### src/rtl/calc_pkg.sv
// Shared calculator definitions: opcodes, key codes and entry phases.
package calc_pkg;

    typedef enum logic [1:0] {
        OP_SOMA = 2'b00,
        OP_SUB  = 2'b01,
        OP_MUL  = 2'b10,
        OP_DIV  = 2'b11
    } op_t;

    typedef enum logic [1:0] {
        ENTER_A = 2'b00,
        ENTER_B = 2'b01,
        DONE    = 2'b10
    } phase_t;

    localparam logic [3:0] KEY_ADD = 4'hA;
    localparam logic [3:0] KEY_SUB = 4'hB;
    localparam logic [3:0] KEY_MUL = 4'hC;
    localparam logic [3:0] KEY_DIV = 4'hD;
    localparam logic [3:0] KEY_BS  = 4'hE;
    localparam logic [3:0] KEY_EQ  = 4'hF;

    // Operator keys A..D map onto opcodes 0..3 in order.
    function automatic op_t key_to_op(input logic [3:0] code);
        logic [3:0] diff;
        diff = code - KEY_ADD;
        return op_t'(diff[1:0]);
    endfunction

endpackage

### src/rtl/operand_entry_dec_accum.sv
// Decimal digit accumulator: holds the operand being typed and its digit
// count, appends digits MSD first with overflow/length checks.
// Optional feature macro: BACKSPACE_EN (enables divide-by-10 digit removal).
module dec_accum #(
    parameter int WIDTH      = 8,
    parameter int MAX_DIGITS = 3
) (
    input  logic                              clk,
    input  logic                              rst,
    input  logic                              clear,
    input  logic                              append,
    input  logic                              backspace,
    input  logic [3:0]                        digit,
    output logic [WIDTH-1:0]                  value,
    output logic [$clog2(MAX_DIGITS+1)-1:0]   ndig,
    output logic                              reject
);
    localparam int NW = $clog2(MAX_DIGITS + 1);
    localparam logic [WIDTH+3:0] MAX_VAL = {4'b0000, {WIDTH{1'b1}}};

    logic [WIDTH-1:0] value_reg;
    logic [NW-1:0]    ndig_reg;
    logic [WIDTH-1:0] base_value;
    logic [NW-1:0]    base_ndig;
    logic [WIDTH+3:0] tmp;

    // Clear-and-append starts a fresh operand with the new digit in one step.
    always_comb begin
        base_value = clear ? '0 : value_reg;
        base_ndig  = clear ? '0 : ndig_reg;
        tmp        = ({4'b0000, base_value} * (WIDTH+4)'(10)) + {{WIDTH{1'b0}}, digit};
        reject     = append && ((base_ndig == NW'(MAX_DIGITS)) || (tmp > MAX_VAL));
    end

`ifndef BACKSPACE_EN
    logic unused_backspace;
    assign unused_backspace = backspace;
`endif

    // Operand register: rejected digits leave the value untouched.
    always_ff @(posedge clk) begin
        if (rst) begin
            value_reg <= '0;
            ndig_reg  <= '0;
        end else if (append && !reject) begin
            value_reg <= tmp[WIDTH-1:0];
            ndig_reg  <= base_ndig + NW'(1);
        end else if (clear) begin
            value_reg <= '0;
            ndig_reg  <= '0;
`ifdef BACKSPACE_EN
        end else if (backspace && (ndig_reg != '0)) begin
            value_reg <= value_reg / WIDTH'(10);
            ndig_reg  <= ndig_reg - NW'(1);
`endif
        end
    end

    assign value = value_reg;
    assign ndig  = ndig_reg;

endmodule

### src/rtl/operand_entry.sv
// Keypad front end: collects operands A/B and an opcode from key presses and
// pulses go one cycle after an accepted equals key.
// Optional feature macro: BACKSPACE_EN (key E removes the last digit).
module operand_entry
    import calc_pkg::*;
#(
    parameter int WIDTH      = 8,
    parameter int MAX_DIGITS = 3
) (
    input  logic             clk,
    input  logic             rst,
    input  logic [3:0]       key_code,
    input  logic             key_valid,
    output logic [WIDTH-1:0] A,
    output logic [WIDTH-1:0] B,
    output logic [1:0]       op,
    output logic             go,
    output logic [WIDTH-1:0] entry,
    output logic [1:0]       phase,
    output logic             err
);
    localparam int NW = $clog2(MAX_DIGITS + 1);

    phase_t           phase_reg, phase_next;
    op_t              op_reg, op_next;
    logic [WIDTH-1:0] a_reg, a_next, b_reg, b_next;
    logic             go_reg, go_next, err_reg, err_next;
    logic             acc_clear, acc_append, acc_backspace, acc_reject;
    logic             accept, rejected;
    logic [WIDTH-1:0] acc_value;
    logic [NW-1:0]    acc_ndig;

    dec_accum #(.WIDTH(WIDTH), .MAX_DIGITS(MAX_DIGITS)) u_accum (
        .clk       (clk),
        .rst       (rst),
        .clear     (acc_clear),
        .append    (acc_append),
        .backspace (acc_backspace),
        .digit     (key_code),
        .value     (acc_value),
        .ndig      (acc_ndig),
        .reject    (acc_reject)
    );

    // State register; reset wins over any key in the same cycle.
    always_ff @(posedge clk) begin
        if (rst) begin
            phase_reg <= ENTER_A;
            op_reg    <= OP_SOMA;
            a_reg     <= '0;
            b_reg     <= '0;
            go_reg    <= 1'b0;
            err_reg   <= 1'b0;
        end else begin
            phase_reg <= phase_next;
            op_reg    <= op_next;
            a_reg     <= a_next;
            b_reg     <= b_next;
            go_reg    <= go_next;
            err_reg   <= err_next;
        end
    end

    // Key decode and next-state logic; ignored keys neither accept nor reject.
    always_comb begin
        phase_next    = phase_reg;
        op_next       = op_reg;
        a_next        = a_reg;
        b_next        = b_reg;
        go_next       = 1'b0;
        acc_clear     = 1'b0;
        acc_append    = 1'b0;
        acc_backspace = 1'b0;
        accept        = 1'b0;
        rejected      = 1'b0;
        if (key_valid && !rst) begin
            if (key_code <= 4'd9) begin
                acc_append = 1'b1;
                if (phase_reg == DONE) begin
                    acc_clear  = 1'b1;
                    a_next     = '0;
                    b_next     = '0;
                    phase_next = ENTER_A;
                end else if (phase_reg != ENTER_B) begin
                    phase_next = ENTER_A;
                end
                if (acc_reject) rejected = 1'b1;
                else            accept   = 1'b1;
            end else if (key_code <= KEY_DIV) begin
                case (phase_reg)
                    ENTER_B: begin
                        if (acc_ndig == '0) begin
                            op_next = key_to_op(key_code);
                            accept  = 1'b1;
                        end else begin
                            rejected = 1'b1;
                        end
                    end
                    DONE: begin
                        op_next    = key_to_op(key_code);
                        b_next     = '0;
                        acc_clear  = 1'b1;
                        phase_next = ENTER_B;
                        accept     = 1'b1;
                    end
                    default: begin
                        a_next     = acc_value;
                        op_next    = key_to_op(key_code);
                        acc_clear  = 1'b1;
                        phase_next = ENTER_B;
                        accept     = 1'b1;
                    end
                endcase
            end else if (key_code == KEY_BS) begin
`ifdef BACKSPACE_EN
                if ((phase_reg != DONE) && (acc_ndig != '0)) begin
                    acc_backspace = 1'b1;
                    accept        = 1'b1;
                end
`else
                rejected = 1'b1;
`endif
            end else begin
                case (phase_reg)
                    ENTER_B: begin
                        if (acc_ndig == '0) begin
                            rejected = 1'b1;
                        end else if ((op_reg == OP_DIV) && (acc_value == '0)) begin
                            rejected = 1'b1;
                        end else begin
                            b_next     = acc_value;
                            go_next    = 1'b1;
                            phase_next = DONE;
                            accept     = 1'b1;
                        end
                    end
                    DONE: begin
                        go_next = 1'b1;
                        accept  = 1'b1;
                    end
                    default: ;
                endcase
            end
        end
        err_next = rejected ? 1'b1 : (accept ? 1'b0 : err_reg);
    end

    assign A     = a_reg;
    assign B     = b_reg;
    assign op    = op_reg;
    assign go    = go_reg;
    assign entry = acc_value;
    assign phase = phase_reg;
    assign err   = err_reg;

endmodule

### config.mk
export PLATFORM = ihp-sg13g2
export DESIGN_NAME = operand_entry
export DESIGN_NICKNAME = d
export VERILOG_FILES = /design/src/rtl/calc_pkg.sv /design/src/rtl/operand_entry_dec_accum.sv /design/src/rtl/operand_entry.sv
export SDC_FILE = /design/constraint.sdc
export NUM_CORES = 1
export LEC_CHECK = 0
export ABC_AREA = 0
export BUFFER_PORTS_ARGS = -buffer_cell sg13g2_buf_4
export CAP_MARGIN = 20
export CORE_ASPECT_RATIO = 1.75
export CORE_UTILIZATION = 55
export DETAILED_ROUTE_END_ITERATION = 16
export GPL_ROUTABILITY_DRIVEN = 0
export PLACE_DENSITY = 0.83
export SYNTH_ARGS = -nofsm -noshare
export SYNTH_HDL_FRONTEND = slang
export SYNTH_SLANG_ARGS = --single-unit
### constraint.sdc
create_clock -name clk -period 2.05 [get_ports clk]
set_input_delay 0.5125 -clock clk [delete_from_list [all_inputs] [get_ports clk]]
set_output_delay 0.5125 -clock clk [all_outputs]
set_load 0.01 [all_outputs]
Word-level counts from Yosys, hierarchy flattened
Index checks and enable logic that the tools add are counted.

cells by class
  $add $sub $neg = 3
  multipliers = 1
  mux-type cells = 55
  magnitude comparators = 3
  bitwise operators = 2
  equality and inequality tests = 14
  reductions and logical operators = 18

operators with widths
  cell                                                                               count
  8-bit two-way mux                                                                  13
  1-bit two-way mux                                                                  28
  2-bit two-way mux                                                                  13
  12-bit by 4-bit adder with 12-bit output                                           1
  12-bit by 8-bit greater-than comparator with 1-bit output (second input constant)  1
  3-bit != test (second input constant)                                              4
  8-bit by 3-bit multiplier with 11-bit output (second input constant)               1
  4-bit <= comparator (second input constant)                                        2
  8-bit logical NOT                                                                  1
  4-bit AND reduction                                                                2
  7-bit AND reduction                                                                1
  2-bit == test (second input constant)                                              3
  2-bit by 1-bit != test with 1-bit output (second input constant)                   3
  5-bit AND reduction                                                                1
  4-bit == test (second input constant)                                              1
  1-bit logical AND                                                                  4
  2-bit nonzero test                                                                 2
  4-bit OR reduction                                                                 1
  3-bit by 1-bit != test with 1-bit output (second input constant)                   1
  3-bit nonzero test                                                                 1
  2-bit by 1-bit adder with 2-bit output (second input constant)                     1
  2-bit by 1-bit == test with 1-bit output (second input constant)                   1
  1-bit logical NOT                                                                  2
  2-bit logical NOT                                                                  1
  other kinds (6)                                                                    7

word-level totals
  flip-flop bits (word level) = 32
  logic and storage cells = 104
  output and inout port bits = 30
  input port bits = 7

Longest topological paths before layout
Gate-level depths: netlist of the first run.

  word-level depth = 16
  gate-level depth with buffers = 10
  gate-level depth less buffers = 7

Hierarchy
A second synthesis of the first run with hierarchy kept.

unflattened totals
  cells, all modules = 263
  area, all modules = 4,011.5 um2

modules (own cells, without submodules)
  module         cells each  times used  sequential area each (um2)  area an instance (um2)
  operand_entry  138         1           1,077.8                     2,346.0
  dec_accum      125         1           489.9                       1,665.5

Worst setup path after synthesis of the first run
Ideal clock, no wire load.

  path type = input to register
  start point = input key_code[3]
  end point = register u_accum.value_reg[3] (netlist: u_accum.value[3])
  path buffers = 4
  required time = 1.932 ns
  setup slack = 0.420 ns
  cell stages on the path = 10
  setup time = 0.118 ns
  data arrival time = 1.513 ns
  cells stage by stage = buf_8 > nand3_1 > and2_1 > buf_2 > o21ai_1 > buf_4 > nor2b_2 > buf_8 > and3_1 > a21o_1

between the ends
  word-level cells in the longest chain between the ends = 13
  elaborated cells on any way between the ends = 18
  those cells by class = add/sub: 1; mul: 1; order compare: 3; eq/ne: 1; mux: 8; reduce/logical: 4

RTL lines
  item                                                       line                           RTL
  from (decl)                                                operand_entry.sv:12            input logic [3:0] key_code,
  4-bit <= comparator                                        operand_entry.sv:89            end else if (key_code <= KEY_DIV) begin
  1-bit two-way mux                                          operand_entry.sv:89
  1-bit two-way mux                                          operand_entry.sv:77            if (key_code <= 4'd9) begin
  1-bit two-way mux                                          operand_entry.sv:76            if (key_valid && !rst) begin
  8-bit two-way mux                                          --
  8-bit by 3-bit multiplier with 11-bit output               operand_entry_dec_accum.sv:31  tmp = ({4'b0000, base_value} * (WIDTH+4)'(10)) + {{WIDTH{1'b0}}, digit};
  12-bit by 4-bit adder with 12-bit output                   operand_entry_dec_accum.sv:31
  12-bit by 8-bit greater-than comparator with 1-bit output  operand_entry_dec_accum.sv:32  reject = append && ((base_ndig == NW'(MAX_DIGITS)) || (tmp > MAX_VAL));
  1-bit logical OR                                           operand_entry_dec_accum.sv:32
  1-bit logical AND                                          operand_entry_dec_accum.sv:32
  1-bit logical NOT                                          operand_entry_dec_accum.sv:45  end else if (append && !reject) begin
  1-bit logical AND                                          operand_entry_dec_accum.sv:45
  8-bit two-way mux (*)                                      operand_entry_dec_accum.sv:45
  to (signal assigned)                                       operand_entry_dec_accum.sv:46  value_reg <= tmp[WIDTH-1:0];
  to (decl)                                                  operand_entry_dec_accum.sv:21  logic [WIDTH-1:0] value_reg;

Every way passes the cells marked *; elsewhere a longest branch is shown, timed or not.
A chain may end at the register's enable or synchronous reset.

Worst setup path in the final report of the first run
  start point = register u_accum.value_reg[0] (netlist: u_accum.value[0])
  end point = register u_accum.value_reg[4] (netlist: u_accum.value[4])

between the ends
  word-level cells in the longest chain between the ends = 9

RTL lines
  item                                                       line
  8-bit two-way mux (*)                                      --
  8-bit by 3-bit multiplier with 11-bit output (*)           operand_entry_dec_accum.sv:31
  12-bit by 4-bit adder with 12-bit output (*)               operand_entry_dec_accum.sv:31
  12-bit by 8-bit greater-than comparator with 1-bit output  operand_entry_dec_accum.sv:32
  1-bit logical OR                                           operand_entry_dec_accum.sv:32
  1-bit logical AND                                          operand_entry_dec_accum.sv:32
  1-bit logical NOT                                          operand_entry_dec_accum.sv:45
  1-bit logical AND                                          operand_entry_dec_accum.sv:45
  8-bit two-way mux (*)                                      operand_entry_dec_accum.sv:45

Marks and branches as above.

==> results by group, run 1 <==
Power and ir drop
  – Power per cell area: 288 nW/um^2
  – Combinational fraction of design power: 0.151
  – VDD IR-drop max: 5980 uV
  – Sw Ratio: 0.196
  – Psw: 0.272 mW
  – Pint: 1.11 mW
  – Flop pwr share: 0.633
  – Leakage: 164 nW
  – Clk network pwr share: 0.216

Die
  – Starting density of the core: 0.574
  – Ports: 37
  – Die H: 149 um
  – Chip width: 100 um
  – Die area: 14900 um^2
  – Tap Cells: 0
  – Core area: 7100 um^2
  – Std cell rows: 29

Critical path
  – R2r endpoint: u_accum.value[4]
  – Crit. End Element: register
  – R2r setup slk: 290 ps
  – FF-to-FF Start: u_accum.value[0]
  – Critical Path RT: 2140 ps
  – Crit path DAT: 1850 ps
  – Setup CP Type: reg2reg
  – Crit Path Max Fanout: 8
  – Worst R2R Path Depth: 10
  – CP Launch Type: register

Timing
  – Fin crit share: 0.858
  – Fmax: 569 MHz
  – Max-fanout violation count: 0
  – RSZ-0062 raised after global routing: false
  – Fin crit period: 1760 ps
  – Final hold slack: 302 ps
  – Setup TNS: 0 ps
  – Setup Skew: 4.07 ps
  – Hold Vio Cnt, Final: 0
  – Final setup fails: 0
  – Worst rel slew slack: 0.849
  – Max Slew Vio Count: 0
  – Slew @ Worst Pin: 380 ps

GRT
  – Initial antenna violation count: 0
  – GR Util All Layers: 0.0817
  – First-pass GRT wire length: 13.1 mm
  – Gr ovfl total: 0
  – Vias in the first global route: 2045
  – Largest net degree at the start of global routing: 9

Synth
  – Yosys top cell area share: 0.384
  – Cell taking the most area after synthesis: dfrbpq_1
  – Yosys reg bits: 32
  – Most frequent cell after synthesis: dfrbpq_1
  – Post-synthesis cell count: 275
  – Count of cell types in the netlist: 33
  – Prevailing post-synth register cell: dfrbpq_1
  – Most common library cells after synthesis: 32 x dfrbpq_1, 29 x nand2_1, 26 x a21oi_1
  – Avg Cell Area, Syn: 14.8 um^2
  – Seq/Total Area, Yosys: 0.384
  – Synth top area cells: dfrbpq_1 38%, a21oi_1 5.8%, nand2_1 5.2%
  – Post-Syn Area: 4080 um^2
  – Number of synthesis warnings: 1

Clock network
  – Clock latency on the worst-skew pair: 210 ps
  – Post-CTS setup buffer count: 0
  – CTS Sinks: 32
  – CTS Buffer Depth: 2
  – CTS tree: built
  – CTS Buf Count: 9
  – Clock transition at path regs: 40 ps
  – Resized Gates After CTS: 0
  – Clk root buf: buf_4
  – H-tree levels: 3
  – Hold buffers post-CTS: 0

Final layout
  – Total Nets Final: 371
  – Share of layout cells above drive strength 1: 0.133
  – N_diodes: 0
  – Finished Layout Cells: 362
  – Fillcell total: 388
  – Final Util: 0.679
  – Area growth syn-to-layout: 18.2%

Routing
  – DRC errors left: 0
  – Routed length on Metal3: 2.85 mm
  – DR vias: 2154
  – DR pass1 iterations: 4
  – Initial DRC count: 187
  – Via density: 5.95
  – Metal4 routed WL: 555 um
  – Total wire length: 8.42 mm
  – Final ANT Viol Nets: 0
  – Metal2 WL: 5.02 mm
  – Wire length per cell: 23.3 um

Worst hold path
  – Min-Delay Startpoint: A[2]
  – Hold Crit Class: reg2reg
  – Hold EP: A[2]
  – Worst hold stages: 2

Placement
  – Buffers on Ports: 36
  – Dpl hpwl: 6.66 mm
  – Placed Cells: 353

Status
  – Status: finished clean

Run
  – MaxCap Viol Count: 0
## final cells by class
cell class	instances	area [um^2]	area share
clock buffer	9	131	0.0271
inverter	9	49.0	0.0102
multi-input combinational	210	2070	0.430
sequential	32	1570	0.325
tie	32	232	0.0482
timing repair buffer	70	769	0.160
## worst max-delay path by stage
| stage | startpoint | to | slack (ps) | depth (start not counted) |
|---|---|---|---|---|
| after floorplan | key_code[3] | u_accum.value[3] | 420 | 10 |
| after global placement | key_code[3] | u_accum.value[4] | 220 | 10 |
| after detailed placement | key_code[1] | u_accum.value[4] | 160 | 9 |
| after CTS | u_accum.value[0] | u_accum.value[4] | 310 | 10 |
| after global routing | u_accum.value[0] | u_accum.value[4] | 110 | 10 |
| final | u_accum.value[0] | u_accum.value[4] | 290 | 10 |
## power groups by stage
stage | Sequential (mW) | Clock (mW) | Combinational (mW)
5_1_grt | 0.879 | 0.332 | 0.229
4_1_cts | 0.878 | 0.308 | 0.206
6_report | 0.878 | 0.300 | 0.209
3_5_place_dp | 0.887 | 0 | 0.205
3_3_place_gp | 0.886 | 0 | 0.202
2_1_floorplan | 0.883 | 0 | 0.166
## critical path, cell delays in order, from the launching register on
cell	delay, ps
dfrbpq_1	220
buf_1	110
buf_1	160
buf_1	100
nor4_1	180
or3_1	140
nand4_1	120
o21ai_1	140
buf_1	210
mux2_1	200
nor2b_1	60
## cells by family (layout without fill, tap and decap cells)
kind of cell	Yosys count	in the layout	synth area share
and+or+nand+nor	126	126	0.275
AOI/OAI and AO/OA	66	66	0.165
DFF	32	32	0.384
buffers and inverters	32	88	0.106
xor gates and xnor gates	14	14	0.0498
muxes	4	4	0.0178
other	1	32	0.00178
## stage by stage
stage / power, mW / setup slack (ps) / instance area, um^2
2_1_floorplan: 1.05 / 420 / 4300
3_3_place_gp: 1.09 / 221 / 4680
3_5_place_dp: 1.09 / 157 / 4690
4_1_cts: 1.39 / 314 / 4820
5_1_grt: 1.44 / 112 / 4820
6_report: 1.39 / 292 / 4820
## layer usage
metal	share of wire	GRT usage	up-vias
Metal5	0	0	-
Metal4	0.066	0.0109	0
Metal1	-	-	1121
Metal2	0.60	0.230	968
Metal3	0.34	0.100	65
## cell usage in the layout, fill, tap and decap left out, drive strengths merged, types with 3 or more instances in the layout
master / instances
buf: 79
dfrbpq: 32
tiehi: 32
nand2: 29
a21oi: 26
nor2: 20
nand3: 18
o21ai: 17
and2: 11
a22oi: 10
nor2b: 10
xnor2: 9
inv: 9
a21o: 8
nor3: 7
or2: 7
nand4: 5
nand2b: 5
a221oi: 5
or3: 5
xor2: 5
mux2: 4
and3: 3
No activity file was read; power rests on OpenSTA's default activity.
==> inputs of run 2 (changes only) <==
==> constraint.sdc (replaced) <==
create_clock -name clk -period 2.05 [get_ports clk]
set_input_delay 0.3075 -clock clk [delete_from_list [all_inputs] [get_ports clk]]
set_output_delay 0.3075 -clock clk [all_outputs]
set_load 0.01 [all_outputs]
==> run 2 against run 1 <==
Net effect: first-iteration DRC count decreased by 6.4%; maximum frequency hardly changed; critical path depth is 1 lower; total power about the same; core utilization is 0.82 points lower; wire length shrank 4.5%; die area did not move; sequential power is essentially flat; sequential share of layout area rose by 0.40 points; count of clock-buffer cells in the layout unchanged; clock power increased by 2%.
==> results by group, run 2 (synthesized netlist as in run 1, its figures left out) <==
Status
  – Status: finished clean

Timing
  – Setup Skew: 6.39 ps (+2.32 ps)
  – Final hold slack: 232 ps (-69.9 ps)
  – Max Slew Vio Count: 0 (unchanged)
  – RSZ-0062 raised after global routing: false
  – Setup TNS: 0 ps (unchanged)
  – Hold Vio Cnt, Final: 0 (unchanged)
  – Fmax: 569 MHz (about the same)
  – Slew @ Worst Pin: 366 ps (-13.4 ps)
  – Fin crit period: 1760 ps (+0.478 ps)
  – Max-fanout violation count: 0 (unchanged)
  – Final setup fails: 0 (unchanged)
  – Fin crit share: 0.858 (about the same)
  – Worst rel slew slack: 0.854 (+0.00536)

Die
  – Std cell rows: 29 (unchanged)
  – Ports: 37 (unchanged)
  – Starting density of the core: 0.574 (unchanged)
  – Chip width: 100 um (unchanged)
  – Die area: 14900 um^2 (unchanged)
  – Tap Cells: 0 (unchanged)
  – Die H: 149 um (unchanged)
  – Core area: 7100 um^2 (unchanged)

Final layout
  – Share of layout cells above drive strength 1: 0.136 (+0.00300)
  – Commonest non-fill, non-tap cell in the layout: buf_4
  – Fillcell total: 389 (+0.26%)
  – Total Nets Final: 363 (-2.2%)
  – Most frequent cells in the layout: 45 x buf_4, 32 x dfrbpq_1, 32 x tiehi, 29 x nand2_1
  – N_diodes: 0 (unchanged)
  – Area growth syn-to-layout: 16.8%

Routing
  – DR vias: 2192 (+1.8%)
  – Wire length per cell: 22.7 um (-2.3%)
  – DRC errors left: 0 (unchanged)
  – Final ANT Viol Nets: 0 (unchanged)
  – Total wire length: 8.04 mm (-4.5%)
  – DR pass1 iterations: 4 (unchanged)
  – Via density: 6.19 (+4.1%)
  – Initial DRC count: 175 (-6.4%)

GRT
  – First-pass GRT wire length: 13.0 mm (-1.0%)
  – Gr ovfl total: 0 (unchanged)
  – Initial antenna violation count: 0 (unchanged)
  – Vias in the first global route: 2067 (+1.1%)
  – GR Util All Layers: 0.0809 (-0.000782)
  – Largest net degree at the start of global routing: 9 (unchanged)

Power and ir drop
  – Leakage: 167 nW (+1.9%)
  – Clk network pwr share: 0.221 (+0.005)
  – Flop pwr share: 0.633 (about the same)
  – Power per cell area: 291 nW/um^2 (+1.2%)
  – Sw Ratio: 0.199 (+0.00239)
  – Pint: 1.11 mW (-0.31%)
  – Combinational fraction of design power: 0.145 (-0.006)
  – Psw: 0.275 mW (+1.2%)
  – VDD IR-drop max: 2530 uV (-58%)

Clock network
  – Clock transition at path regs: 40 ps (about the same)
  – Clock latency on the worst-skew pair: 220 ps (about the same)
  – CTS Sinks: 32 (unchanged)
  – CTS Buffer Depth: 2 (unchanged)
  – Post-CTS setup buffer count: 0 (unchanged)
  – CTS Buf Count: 9 (unchanged)
  – Clk root buf: buf_4
  – H-tree levels: 3 (unchanged)
  – Hold buffers post-CTS: 0 (unchanged)
  – CTS tree: built
  – Resized Gates After CTS: 0 (unchanged)

Placement
  – Dpl hpwl: 6.35 mm (-4.6%)
  – Buffers on Ports: 36 (unchanged)

Critical path
  – Worst Setup SP: u_accum.value[2]
  – Critical Path RT: 2140 ps (about the same)
  – R2r endpoint: u_accum.value[4]
  – FF-to-FF Start: u_accum.value[2]
  – Worst setup path end: u_accum.value[4]
  – CP Launch Type: register
  – Crit Path Max Fanout: 8 (unchanged)
  – R2r setup slk: 290 ps (about the same)
  – Worst R2R Path Depth: 9 (-1)
  – Crit. End Element: register
  – Crit path DAT: 1850 ps (about the same)
  – Setup CP Type: reg2reg

Worst hold path
  – Hold Crit Class: in2reg

Run
  – MaxCap Viol Count: 0 (unchanged)
[run 2: cell types whose count changed in the layout (fill, tap and decap cells not counted), sizes merged]
| cell | change |
|---|---|
| buf | -8 |
[run 2: metal layers]
layer	vias to the layer above	wire, um	global-route usage
Metal2	966	4340	0.233
Metal5	-	0	0
Metal1	1109	-	-
Metal4	0	730	0.00447
Metal3	117	2970	0.101
[run 2: through the flow]
stage | std cells | util | worst slack, ps | total power, mW | area (um^2)
2_1_floorplan | 306 | - | 625 | 1.05 | 4300
3_3_place_gp | 345 | 0.652 | 383 | 1.08 | 4630
3_5_place_dp | 345 | 0.652 | 343 | 1.09 | 4630
4_1_cts | 354 | 0.670 | 320 | 1.40 | 4760
5_1_grt | 354 | 0.670 | 114 | 1.44 | 4760
6_report | 354 | 0.670 | 291 | 1.39 | 4760
[run 2: cell type report]
| cell class | count | area (um^2) | area share |
|---|---|---|---|
| multi-input combinational | 210 | 2070 | 0.435 |
| tie | 32 | 232 | 0.0488 |
| inverter | 9 | 49.0 | 0.0103 |
| timing repair buffer | 62 | 711 | 0.149 |
| sequential | 32 | 1570 | 0.329 |
| clock buffer | 9 | 131 | 0.0274 |
[run 2: power by group through the flow]
stage	Combinational [mW]	Clock, mW	Sequential, mW
floorplan	0.166	0	0.883
global placement	0.196	0	0.887
detailed placement	0.198	0	0.887
CTS	0.199	0.318	0.877
global route	0.223	0.342	0.879
finish	0.202	0.307	0.878
[run 2: how the worst min path moves through the flow]
stage / start / to / slack [ps] / cells past startpoint
after detailed placement: A[6] / A[6] / 290 / 2
after global routing: rst / A[7] / 210 / 2
after global placement: A[7] / A[7] / 290 / 2
after floorplan: u_accum.ndig[1] / u_accum.ndig[1] / 290 / 2
after CTS: rst / A[7] / 220 / 2
final: rst / A[7] / 230 / 2
[run 2: critical path, stage by stage, from the launching register on]
cell	delay [ps]
dfrbpq_1	270
buf_1	230
a21o_1	120
a21oi_1	70
o21ai_1	160
nand4_1	120
o21ai_1	250
buf_1	180
mux2_1	180
nor2b_1	50
